<file path="config.mk">
export PLATFORM = ihp-sg13g2
export DESIGN_NAME = hazard_unit
export DESIGN_NICKNAME = d
export VERILOG_FILES = /design/src/rtl/riscv_pkg.sv /design/src/rtl/sat_counter.sv /design/src/rtl/hazard_unit.sv
export SDC_FILE = /design/constraint.sdc
export NUM_CORES = 1
export LEC_CHECK = 0
export BUFFER_PORTS_ARGS = -buffer_cell sg13g2_buf_2
export CORE_ASPECT_RATIO = 0.6
export CORE_MARGIN = 20
export CORE_UTILIZATION = 34
export CTS_CLUSTER_DIAMETER = 200
export DETAILED_ROUTE_END_ITERATION = 12
export PLACE_DENSITY = 0.66
export SLEW_MARGIN = 20
export SYNTH_ARGS = -nofsm -noshare
export SYNTH_HDL_FRONTEND = slang
export SYNTH_HIERARCHICAL = 1
export SYNTH_SLANG_ARGS = --single-unit
</file>
<file path="constraint.sdc">
create_clock -name clk -period 2.1 [get_ports clk]
set_input_delay 0.21 -clock clk [delete_from_list [all_inputs] [get_ports clk]]
set_output_delay 0.21 -clock clk [all_outputs]
set_load 0.02 [all_outputs]
</file>
<file path="src/rtl/riscv_pkg.sv">
// rtl/riscv_pkg.sv - shared RV32 core types and constants
package riscv_pkg;

    // Writeback-source select carried down the pipe with each instruction.
    typedef enum logic [1:0] {
        from_ALU     = 2'd0,
        from_DataMem = 2'd1,
        from_PC4     = 2'd2,
        from_Imm     = 2'd3
    } MReg_sel_e;

    // Hazard unit FSM: free running, or counting down a load-use bubble.
    typedef enum logic {
        HZ_RUN = 1'b0,
        HZ_LU  = 1'b1
    } hz_state_e;

    localparam logic [4:0] REG_X0       = 5'd0;
    localparam int         LOAD_LAT_MAX = 7;

endpackage

</file>
<file path="src/rtl/sat_counter.sv">
// rtl/sat_counter.sv - saturating up-counter
// Ports: clk, rst (sync, active high), inc (count enable), count (current value).
module sat_counter #(
    parameter int W = 16
) (
    input  logic         clk,
    input  logic         rst,
    input  logic         inc,
    output logic [W-1:0] count
);

    logic [W-1:0] count_q;
    logic [W-1:0] count_d;

    // Stick at all-ones rather than wrapping back to zero.
    always_comb begin
        count_d = count_q;
        if (inc && (count_q != {W{1'b1}})) begin
            count_d = count_q + W'(1);
        end
    end

    always_ff @(posedge clk) begin
        if (rst) begin
            count_q <= '0;
        end else begin
            count_q <= count_d;
        end
    end

    assign count = count_q;

endmodule

</file>
<file path="src/rtl/hazard_unit.sv">
// rtl/hazard_unit.sv - pipeline hazard detection, stall/flush control and counters
// Inputs : clk, rst (sync, active high), IF/ID source regs (id_rs1, id_rs2, id_uses_rs2),
//          ID/EX destination info (ex_rd, ex_regwrite, ex_mreg), ex_redirect, mem_busy.
// Outputs: Stall, PCWrite, IF_ID_Write, IF_ID_Flush, ID_EX_Flush, EX_MEM_Write,
//          stall_cycles / flush_events saturating counters.
module hazard_unit
    import riscv_pkg::*;
#(
    parameter int LOAD_LAT = 1,
    parameter int CNT_W    = 16
) (
    input  logic             clk,
    input  logic             rst,
    input  logic [4:0]       id_rs1,
    input  logic [4:0]       id_rs2,
    input  logic             id_uses_rs2,
    input  logic [4:0]       ex_rd,
    input  logic             ex_regwrite,
    input  MReg_sel_e        ex_mreg,
    input  logic             ex_redirect,
    input  logic             mem_busy,
    output logic             Stall,
    output logic             PCWrite,
    output logic             IF_ID_Write,
    output logic             IF_ID_Flush,
    output logic             ID_EX_Flush,
    output logic             EX_MEM_Write,
    output logic [CNT_W-1:0] stall_cycles,
    output logic [CNT_W-1:0] flush_events
);

    // Remaining bubbles after the first one of a load-use stall.
    localparam logic [2:0] LU_INIT = 3'(LOAD_LAT - 1);

    hz_state_e  state_q, state_d;
    logic [2:0] lu_cnt_q, lu_cnt_d;
    logic       load_hz;

    assign load_hz = ex_regwrite
                   && (ex_mreg == from_DataMem)
                   && (ex_rd != REG_X0)
                   && ((id_rs1 == ex_rd) || (id_uses_rs2 && (id_rs2 == ex_rd)));

    always_comb begin
        state_d      = state_q;
        lu_cnt_d     = lu_cnt_q;
        Stall        = 1'b0;
        PCWrite      = 1'b1;
        IF_ID_Write  = 1'b1;
        IF_ID_Flush  = 1'b0;
        ID_EX_Flush  = 1'b0;
        EX_MEM_Write = 1'b1;

        if (rst) begin
            // Defaults only; the register reset puts the FSM back in HZ_RUN.
        end else if (mem_busy) begin
            // Whole pipe frozen; redirect/load-use are re-evaluated afterwards
            // because the stages holding them have not moved.
            Stall        = 1'b1;
            PCWrite      = 1'b0;
            IF_ID_Write  = 1'b0;
            EX_MEM_Write = 1'b0;
        end else if (ex_redirect) begin
            // Squashing the younger instructions also cancels any pending bubble.
            IF_ID_Flush = 1'b1;
            ID_EX_Flush = 1'b1;
            state_d     = HZ_RUN;
            lu_cnt_d    = 3'd0;
        end else if (state_q == HZ_LU) begin
            Stall       = 1'b1;
            PCWrite     = 1'b0;
            IF_ID_Write = 1'b0;
            ID_EX_Flush = 1'b1;
            lu_cnt_d    = lu_cnt_q - 3'd1;
            if (lu_cnt_q == 3'd1) begin
                state_d = HZ_RUN;
            end
        end else if (load_hz) begin
            Stall       = 1'b1;
            PCWrite     = 1'b0;
            IF_ID_Write = 1'b0;
            ID_EX_Flush = 1'b1;
            if (LOAD_LAT > 1) begin
                state_d  = HZ_LU;
                lu_cnt_d = LU_INIT;
            end
        end
    end

    always_ff @(posedge clk) begin
        if (rst) begin
            state_q  <= HZ_RUN;
            lu_cnt_q <= 3'd0;
        end else begin
            state_q  <= state_d;
            lu_cnt_q <= lu_cnt_d;
        end
    end

    sat_counter #(.W(CNT_W)) u_stall_cnt (
        .clk   (clk),
        .rst   (rst),
        .inc   (Stall),
        .count (stall_cycles)
    );

    sat_counter #(.W(CNT_W)) u_flush_cnt (
        .clk   (clk),
        .rst   (rst),
        .inc   (IF_ID_Flush),
        .count (flush_events)
    );

endmodule

</file>
==> reports/metrics.yaml, run 1 <==
run_status:
  outcome: "finished, final reports clean"
sta:
  worst_slew_pin_slew_ns: 0.3198
  rsz0062_at_grt: "false"
  drv_fanout: 0
  slew-limit-headroom_pct: 87.25
  tns_ns: 0
  clock_skew_ns: 0.003262
  period_share_pct: 72.26
  setup-violations-final: 0
  finalCriticalPeriod_ns: 1.517
  finalMaxSlewViolations: 0
  finalHoldViolCount: 0
  max_freq_mhz: 659.0
clock_network:
  cts_tree: "built"
  cts_hold_buf: 0
  clock_path_buffers: 2
  h-tree-depth: 3
  clock_latency_ns: 0.23
  root_buffer: "buf_4"
  path_clk_slew_ns: 0.04
  cts_inserted_buffers: 9
  cts_sinks: 36
  cts_setup_buffers: 0
  cts_resized: 0
final_layout:
  multi_input_area_mm2: 0.001958
  fin_nets: 373
  drive_gt1_share_pct: 23.30
  fillers: 669
  area_growth_pct: 24.46
  final_cells: 352
  final-seq-area_mm2: 0.001764
  antenna_cells: 0
routing:
  vias_per_cell: 5.665
  wl_um: 8384
  drt_iter0_drc: 95
  routedWlPerCell_um: 23.82
  ant_nets: 0
  drc_errors: 0
  first_pass_iters: 4
  via_count: 1994
worst_setup_path:
  endpoint_kind: "flip-flop"
  start_kind: "primary input"
  slowest_stage: "o21ai_1"
  path_class: "primary input to flip-flop"
  cp_max_fo: 4
  critPathArrivalTime_ns: 1.63
  required_ns: 2.21
  path_cells: "buf_2 -> xor2_1 -> nor4_2 -> a22oi_1 -> o21ai_1 -> nand2_1 -> nor3_2 -> nand3b_1 -> mux2_1"
  rrSetupSlack_ns: 0.83
  slowest_delay_ns: 0.24
yosys:
  yosysTopAreaCell: "dfrbpq_1"
  avgSynthCellArea_um2: 15.74
  ys.flop_type: "dfrbpq_1"
  synth_top_cell_area_share_pct: 45.72
  synth_most_common_cell: "dfrbpq_1"
  synth_commonest_cells: "dfrbpq_1 (36), a21oi_1 (29), o21ai_1 (22), inv_1 (17), nor2_1 (17)"
  yosysWarnings: 5
  syn_area_mm2: 0.003857
  ys_types: 28
  synth_seq_cells: 36
  syn_inst: 245
  ys_seq_area_share_pct: 45.72
  ys_top_cells_by_area: "dfrbpq_1 (46%), a21oi_1 (6.8%), o21ai_1 (5.2%)"
placed_design:
  placed_cells: 339
  io_buffers: 60
  gp_congestion: 0.4889
  dp_hpwl_um: 6691
min_path:
  hp-class: "primary input to flip-flop"
floorplan:
  boundaryPins: 61
  die_area_mm2: 0.02175
  start_util_pct: 35.40
  taps: 0
  die_height_um: 122.5
  core-area_mm2: 0.01090
  rows: 21
  die_w_um: 177.5
grt:
  grt_antenna_before_repair: 0
  grt_pass1_vias: 2020
  grt-ovfl-total: 0
  grt_use_total_pct: 5.179
  grt_max_degree: 9
  grt_first_pass_wirelength_um: 12880
power_and_ir_drop:
  irDropWorstVdd_uv: 4562
  p_leak_nw: 398.9
  p_per_area_mw_per_mm2: 279.6
run:
  drv_cap: 0
[area by class of cell]
type                            count  area share, %
Clock inverter                      4         0.4535
Inverter                           17          1.927
Tie cell                           36          5.442
Timing Repair Buffer               64          11.94
Multi-Input combinational cell    186          40.78
Sequential cell                    36          36.73
Clock buffer                        9          2.721
[cells by family after synthesis]
family	synth area share, %
AND/OR/NAND/NOR	30.20
AO/OA/AOI/OAI	13.22
flip-flops	45.72
buffers and inverters	2.963
XOR/XNOR	4.516
multiplexers	2.822
other	0.5645
[sequential cells by signal, summed over array words and instances, names as in the netlist]
signal / flops
u_flush_cnt/count: 16
u_stall_cnt/count: 16
lu_cnt_q: 3
state_q: 1
[final timing paths]
| check | start | to | cells past startpoint |
|---|---|---|---|
| setup / recovery | ex_rd[2] | u_stall_cnt/count[9] | 9 |
| hold / removal | rst | u_flush_cnt/count[12] | 2 |
| hold reg to reg | state_q | state_q | 2 |
| setup reg to reg | u_flush_cnt/count[4] | u_flush_cnt/count[11] | 4 |
[routing by layer]
metal | vias to the layer above | wire [um] | GRT usage, %
Metal1 | 1079 | - | -
Metal2 | 871 | 4389 | 12.52
Metal3 | 42 | 3827 | 8.594
Metal4 | 2 | 143 | 0
Metal5 | - | 24 | 0
[report_power, final]
| part | total [mW] | switching (mW) | internal [mW] |
|---|---|---|---|
| clock | 0.327 | 0.164 | 0.163 |
| sequential | 0.937 | 0.00471 | 0.932 |
| combinational | 0.0781 | 0.0463 | 0.0317 |
| total | 1.34 | 0.215 | 1.13 |
[through the flow]
stage	instance area, um2	power [mW]	hold WS [ns]	util [%]	worst slack (ns)
6_report	4801	1.342	0.1654	44.06	0.5825
3_5_place_dp	4648	1.026	0.2974	42.66	0.3686
5_1_grt	4801	1.392	0.1485	44.06	0.5079
4_1_cts	4801	1.355	0.1562	44.06	0.6044
3_3_place_gp	4648	1.025	0.2946	42.66	0.4384
2_1_floorplan	4097	0.9907	0.2627	-	0.4760
[worst max-delay path: cells and delay by family]
kind	cells	cell delay, ns
and+or+nand+nor	4	0.70
buffers and inverters	1	0.08
xor gates and xnor gates	1	0.13
AOI/OAI and AO/OA	2	0.34
muxes	1	0.16
[placed cells by master (no fill, tap or decap), types with 4 or more instances in the layout]
cell / count
nand4_1: 10
nor4_1: 5
nor2b_1: 9
xor2_1: 11
nor3_2: 6
tiehi: 36
buf_4: 9
and4_1: 6
a21oi_1: 29
nand3_1: 14
buf_2: 60
dfrbpq_1: 36
mux2_1: 6
and3_1: 5
nor2_1: 17
and2_1: 11
inv_1: 21
buf_1: 4
nor3_1: 5
o21ai_1: 22
nand2_1: 11
Note: power is estimated with default switching activity, not from simulation.
==> inputs of run 2 (changes only) <==
==> constraint.sdc (replaced) <==
create_clock -name clk -period 1.51 [get_ports clk]
set_input_delay 0.151 -clock clk [delete_from_list [all_inputs] [get_ports clk]]
set_output_delay 0.151 -clock clk [all_outputs]
set_load 0.02 [all_outputs]
==> reports/metrics.yaml, run 2 (same netlist as run 1, synthesis figures left out) <==
run_status:
  outcome: "finished, final reports clean"  # unchanged
worst_setup_path:
  slowest_delay_ns: 0.27  # was 0.24 ns
  r2r_start: "u_stall_cnt/count[12]"  # was u_flush_cnt/count[4]
  crit_buf_inv: 2  # was 1
  path_cells: "buf_2 -> xor2_1 -> nor4_2 -> a22oi_1 -> o21ai_1 -> buf_4 -> nand2_2 -> nor4_1 -> nor2_1 -> nor3_1"  # was buf_2 -> xor2_1 -> nor4_2 -> a22oi_1 -> o21ai_1 -> nand2_1 -> nor3_2 -> nand3b_1 -> mux2_1
  crit_family: "simple AND/OR/NAND/NOR gates"  # unchanged
  required_ns: 1.60  # was 2.21 ns
  start_kind: "primary input"  # unchanged
  rrSetupSlack_ns: 0.29  # was 0.83 ns
  path_class: "primary input to flip-flop"  # unchanged
  startpoint: "ex_rd[2]"  # unchanged
  slowest_stage: "nor4_1"  # was o21ai_1
  endpoint_kind: "flip-flop"  # unchanged
  critPathArrivalTime_ns: 1.39  # was 1.63 ns
  cp_max_fo: 7  # was 4
  r2r_cells: 4  # unchanged
  rr_endpoint: "u_stall_cnt/count[4]"  # was u_flush_cnt/count[11]
final_layout:
  mostFrequentLayoutCell: "buf_2"  # unchanged
  fin_nets: 378  # was 373
  drive_gt1_share_pct: 23.53  # was 23.30%
  final_cell_mix: "buf_2 (60), dfrbpq_1 (36), tiehi (36), a21oi_1 (29), o21ai_1 (22)"  # unchanged
  final_cells: 357  # was 352
  antenna_cells: 0  # unchanged
  area_growth_pct: 25.68  # was 24.46%
  fillers: 684  # was 669
run:
  drv_cap: 0  # unchanged
min_path:
  hp-class: "primary input to flip-flop"  # unchanged
  min_to: "state_q"  # was u_flush_cnt/count[12]
  worstHoldStart: "rst"  # unchanged
  min_path_cells: 2  # unchanged
placed_design:
  io_buffers: 60  # unchanged
  dp_hpwl_um: 6718  # was 6691 um
  gp_congestion: 0.4748  # was 0.4889
  placed_cells: 344  # was 339
grt:
  grt_pass1_vias: 2085  # was 2020
  grt-ovfl-total: 0  # unchanged
  grt_antenna_before_repair: 0  # unchanged
  grt_first_pass_wirelength_um: 12950  # was 12880 um
  grt_max_degree: 9  # unchanged
  grt_use_total_pct: 5.215  # was 5.179%
sta:
  rsz0062_at_grt: "false"  # unchanged
  max_freq_mhz: 769.2
  finalHoldViolCount: 0  # unchanged
  drv_fanout: 0  # unchanged
  finalCriticalPeriod_ns: 1.300
  setup-violations-final: 0  # unchanged
  slew-limit-headroom_pct: 88.26  # was 87.25%
  finalMaxSlewViolations: 0  # unchanged
  period_share_pct: 86.10
  worst_slew_pin_slew_ns: 0.2943  # was 0.3198 ns
  holdWs_ns: 0.08898  # was 0.1654 ns
  clock_skew_ns: 0.003658  # was 0.003262 ns
routing:
  vias_per_cell: 5.639  # was 5.665
  routedWlPerCell_um: 23.03  # was 23.82 um
  wl_um: 8222  # was 8384 um
  drc_errors: 0  # unchanged
  ant_nets: 0  # unchanged
  via_count: 2013  # was 1994
  first_pass_iters: 4  # unchanged
  drt_iter0_drc: 85  # was 95
clock_network:
  cts_tree: "built"  # unchanged
  h-tree-depth: 3  # unchanged
  cts_hold_buf: 0  # unchanged
  cts_sinks: 36  # unchanged
  clock_latency_ns: 0.23  # about the same
  path_clk_slew_ns: 0.04  # about the same
  cts_resized: 0  # unchanged
  clock_path_buffers: 2  # unchanged
  cts_setup_buffers: 0  # unchanged
  cts_inserted_buffers: 9  # unchanged
  root_buffer: "buf_4"  # unchanged
floorplan:
  boundaryPins: 61  # unchanged
  core-area_mm2: 0.01090  # unchanged
  taps: 0  # unchanged
  die_area_mm2: 0.02175  # unchanged
  start_util_pct: 35.40  # unchanged
  die_w_um: 177.5  # unchanged
  die_height_um: 122.5  # unchanged
  rows: 21  # unchanged
power_and_ir_drop:
  total_power_mw: 1.877  # was 1.342 mW
  irDropWorstVdd_uv: 3268  # was 4562 uV
  p_per_area_mw_per_mm2: 387.2  # was 279.6 mW/mm2
  p_leak_nw: 391.9  # was 398.9 nW
[run 2: cell count changes in the layout (fill, tap and decap cells not counted), sizes merged]
cell and delta:
buf +5
[run 2: worst register-to-register path, stage delays in order, from the launching register on]
cell and delay [ns]:
dfrbpq_1 0.25, nand4_1 0.19, nor3_2 0.24, nand3_1 0.28, a21oi_1 0.14
[run 2: final cells by class]
| cell class | count | area [um2] | area share [%] |
|---|---|---|---|
| clock buffer | 9 | 130.6 | 2.695 |
| clock inverter | 4 | 21.77 | 0.4491 |
| inverter | 17 | 92.53 | 1.909 |
| multi-input combinational | 186 | 1961 | 40.46 |
| sequential | 36 | 1764 | 36.38 |
| tie | 36 | 261.3 | 5.389 |
| timing repair buffer | 69 | 616.9 | 12.72 |
[run 2: worst max-delay path by stage]
stage	slack (ns)	endpoint	depth (start not counted)
floorplan	-0.02	u_stall_cnt/count[14]	8
global placement	0.03	u_stall_cnt/count[14]	10
detailed placement	-0.01	u_stall_cnt/count[14]	10
CTS	0.23	u_stall_cnt/count[7]	10
global route	0.09	u_stall_cnt/count[7]	10
finish	0.21	u_stall_cnt/count[7]	10
[run 2: routing by layer]
| metal | share of wire (%) | vias up | wire length (um) | track usage [%] |
|---|---|---|---|---|
| Metal1 | - | 1084 | - | - |
| Metal2 | 51 | 898 | 4192 | 12.32 |
| Metal3 | 47 | 29 | 3892 | 8.884 |
| Metal4 | 1.6 | 2 | 133 | 0 |
| Metal5 | 0.036 | - | 3 | 0 |
[run 2: stage by stage]
stage / TNS, ns / utilization, % / setup WS [ns] / cell area [um2]
after floorplan: -0.03232 / - / -0.02159 / 4101
after global placement: 0 / 43.09 / 0.02723 / 4696
after detailed placement: -0.01343 / 43.09 / -0.01277 / 4696
after CTS: 0 / 44.49 / 0.2289 / 4848
after global routing: 0 / 44.49 / 0.08730 / 4848
final: 0 / 44.49 / 0.2100 / 4848
[run 2: where the power goes]
group | switching, mW | total [mW] | internal [mW]
combinational | 0.0654 | 0.111 | 0.0456
sequential | 0.00637 | 1.30 | 1.30
clock | 0.236 | 0.463 | 0.226
==> inputs of run 3 (changes only) <==
--- a/config.mk
+++ b/config.mk
@@ -15,5 +15,4 @@
 export SLEW_MARGIN = 20
 export SYNTH_ARGS = -nofsm -noshare
 export SYNTH_HDL_FRONTEND = slang
-export SYNTH_HIERARCHICAL = 1
 export SYNTH_SLANG_ARGS = --single-unit
==> reports/metrics.yaml, run 3 <==
grt:
  grt_antenna_before_repair: 0  # unchanged
  grt_use_total_pct: 5.043  # was 5.215%
  grt_pass1_vias: 1949  # was 2085
  grt_max_degree: 9  # unchanged
  grt-ovfl-total: 0  # unchanged
  grt_first_pass_wirelength_um: 12050  # was 12950 um
final_layout:
  final_cells: 353  # was 357
  fin_nets: 374  # was 378
  drive_gt1_share_pct: 21.25  # was 23.53%
  mostFrequentLayoutCell: "buf_2"  # unchanged
  fin_util_pct: 44.22  # was 44.49%
  multi_input_area_mm2: 0.001863  # was 0.001961 mm2
  antenna_cells: 0  # unchanged
  area_growth_pct: 25.21  # was 25.68%
  fillers: 693  # was 684
  fin_area_mm2: 0.004785  # was 0.004848 mm2
  final-seq-area_mm2: 0.001764  # unchanged
  final_cell_mix: "buf_2 (61), dfrbpq_1 (36), tiehi (36), nor2_1 (30), inv_1 (21)"  # was buf_2 (60), dfrbpq_1 (36), tiehi (36), a21oi_1 (29), o21ai_1 (22)
worst_setup_path:
  slowest_stage: "nand4_1"  # was nor4_1
  startpoint: "u_stall_cnt.count[2]"  # was ex_rd[2]
  critPathArrivalTime_ns: 1.53  # was 1.39 ns
  cpMostUsedCell: "nor3_1"
  cp_max_fo: 5  # was 7
  endpoint_kind: "flip-flop"  # unchanged
  path_class: "flip-flop to flip-flop"  # was primary input to flip-flop
  path_cells: "and4_2 -> nand4_1 -> buf_1 -> nor3_1 -> and4_1 -> nor3_1"  # was buf_2 -> xor2_1 -> nor4_2 -> a22oi_1 -> o21ai_1 -> buf_4 -> nand2_2 -> nor4_1 -> nor2_1 -> nor3_1
  rrSetupSlack_ns: 0.09  # was 0.29 ns
  required_ns: 1.62  # was 1.60 ns
  start_kind: "flip-flop"  # was primary input
  r2r_start: "u_stall_cnt.count[2]"  # was u_stall_cnt/count[12]
  slowest_delay_ns: 0.25  # was 0.27 ns
clock_network:
  cts_hold_buf: 0  # unchanged
  cts_setup_buffers: 0  # unchanged
  cts_inserted_buffers: 9  # unchanged
  cts_tree: "built"  # unchanged
  cts_sinks: 36  # unchanged
  cts_resized: 0  # unchanged
  path_clk_slew_ns: 0.04  # about the same
  root_buffer: "buf_4"  # unchanged
  clock_latency_ns: 0.22  # was 0.23 ns
  clock_path_buffers: 2  # unchanged
  h-tree-depth: 3  # unchanged
routing:
  routedWlPerCell_um: 21.65  # was 23.03 um
  ant_nets: 0  # unchanged
  via_count: 1818  # was 2013
  drc_errors: 0  # unchanged
  vias_per_cell: 5.150  # was 5.639
  wl_um: 7641  # was 8222 um
  drt_iter0_drc: 77  # was 85
  metal2_length_um: 3833  # was 4192 um
  metal3_length_um: 3742  # was 3892 um
  first_pass_iters: 5  # was 4
  wl_metal4_um: 65  # was 133 um
sta:
  drv_fanout: 0  # unchanged
  setup-violations-final: 0  # unchanged
  max_freq_mhz: 702.0  # was 769.2 MHz
  tns_ns: 0  # unchanged
  rsz0062_at_grt: "false"  # unchanged
  finalMaxSlewViolations: 0  # unchanged
  clock_skew_ns: 0.003611  # was 0.003658 ns
  worst_slew_pin_slew_ns: 0.2746  # was 0.2943 ns
  finalCriticalPeriod_ns: 1.424  # was 1.300 ns
  slew-limit-headroom_pct: 89.05  # was 88.26%
  period_share_pct: 94.33  # was 86.10%
  finalHoldViolCount: 0  # unchanged
power_and_ir_drop:
  p_per_area_mw_per_mm2: 393.8  # was 387.2 mW/mm2
  p_leak_nw: 390.0  # was 391.9 nW
  irDropWorstVdd_uv: 2954  # was 3268 uV
yosys:
  synth_top_cell_area_share_pct: 46.15  # was 45.72%
  ys.flop_type: "dfrbpq_1"  # unchanged
  ys_seq_area_share_pct: 46.15  # was 45.72%
  ys_top_cells_by_area: "dfrbpq_1 (46%), nor2_1 (5.7%), xor2_1 (4.9%)"  # was dfrbpq_1 (46%), a21oi_1 (6.8%), o21ai_1 (5.2%)
  synth_most_common_cell: "dfrbpq_1"  # unchanged
  syn_area_mm2: 0.003821  # was 0.003857 mm2
  avgSynthCellArea_um2: 15.99  # was 15.74 um2
  syn_inst: 239  # was 245
  yosysTopAreaCell: "dfrbpq_1"  # unchanged
  synth_commonest_cells: "dfrbpq_1 (36), nor2_1 (30), nand3_1 (18), inv_1 (17), xor2_1 (13)"  # was dfrbpq_1 (36), a21oi_1 (29), o21ai_1 (22), inv_1 (17), nor2_1 (17)
  ys_types: 30  # was 28
  synth_seq_cells: 36  # unchanged
  yosysWarnings: 1  # was 5
floorplan:
  rows: 21  # unchanged
  start_util_pct: 35.31  # was 35.40%
  core-area_mm2: 0.01082  # was 0.01090 mm2
  die_height_um: 122.1  # was 122.5 um
  die_w_um: 176.9  # was 177.5 um
  boundaryPins: 61  # unchanged
  taps: 0  # unchanged
  die_area_mm2: 0.02160  # was 0.02175 mm2
min_path:
  worstHoldStart: "rst"  # unchanged
  hp-class: "primary input to flip-flop"  # unchanged
run:
  drv_cap: 0  # unchanged
placed_design:
  place_area_mm2: 0.004632  # was 0.004696 mm2
  placed_cells: 340  # was 344
  dp_hpwl_um: 6196  # was 6718 um
  io_buffers: 60  # unchanged
  gp_congestion: 0.5741  # was 0.4748
run_status:
  outcome: "finished, final reports clean"  # unchanged
==> run 3: changes by cell type in the layout (fill, tap and decap cells not counted), moves of 4 or more <==
cell | previous run | this run
a21oi_1 | 29 | 11
xnor2_1 | 1 | 9
nand4_1 | 10 | 6
nor2_1 | 17 | 30
nor3_1 | 5 | 12
nand2b_1 | 3 | 8
nor3_2 | 6 | 0
o21ai_1 | 22 | 10
nand3_1 | 14 | 18
and2_1 | 11 | 6
a21o_1 | 2 | 9
buf_1 | 8 | 12
==> run 3: worst max-delay path, delay by kind of cell (launching register included) <==
family	cells	cell delay (ns)
buffers and inverters	1	0.16
DFF	1	0.23
and+or+nand+nor	5	0.92
==> run 3: kinds of logic after synthesis <==
group                     synth area share, %
AOI/OAI and AO/OA                       8.261
xor gates and xnor gates                8.357
muxes                                   3.324
and+or+nand+nor                         28.82
DFF                                     46.15
other                                  0.1899
buffers and inverters                   4.891
==> run 3: metal layers <==
metal | vias to the layer above | part of all wire, % | GRT usage [%]
Metal5 | - | 0 | 0
Metal4 | 0 | 0.85 | 0
Metal3 | 14 | 49 | 9.110
Metal2 | 769 | 50 | 11.34
Metal1 | 1035 | - | -
==> run 3: cell type report <==
class	instances	share of cell area, %
flip-flops and latches	36	36.86
tie cells	36	5.461
clock inverters	4	0.4551
clock buffers	9	2.730
inverters	18	2.162
multi-input cells	177	38.95
repair buffers	73	13.39
==> run 3: final timing paths <==
check	endpoint	cells past startpoint
worst max-delay path	u_stall_cnt.count[14]	6
worst min-delay path	u_flush_cnt.count[14]	2
worst max register to register	u_stall_cnt.count[14]	6
worst min register to register	u_stall_cnt.count[6]	1
==> run 3: power breakdown <==
group / switching [mW] / internal (mW)
clock network: 0.226 / 0.226
logic: 0.0715 / 0.0527
registers: 0.00730 / 1.30
==> run 3: metrics by stage <==
| step | total power, mW | setup WS (ns) | hold slack [ns] |
|---|---|---|---|
| after global placement | 1.446 | 0.08261 | 0.2942 |
| after global routing | 1.958 | 0.001881 | 0.1073 |
| after CTS | 1.908 | 0.08246 | 0.09833 |
| final | 1.884 | 0.08557 | 0.1084 |
| after floorplan | 1.398 | 0.1402 | 0.2787 |
| after detailed placement | 1.447 | 0.07355 | 0.3040 |
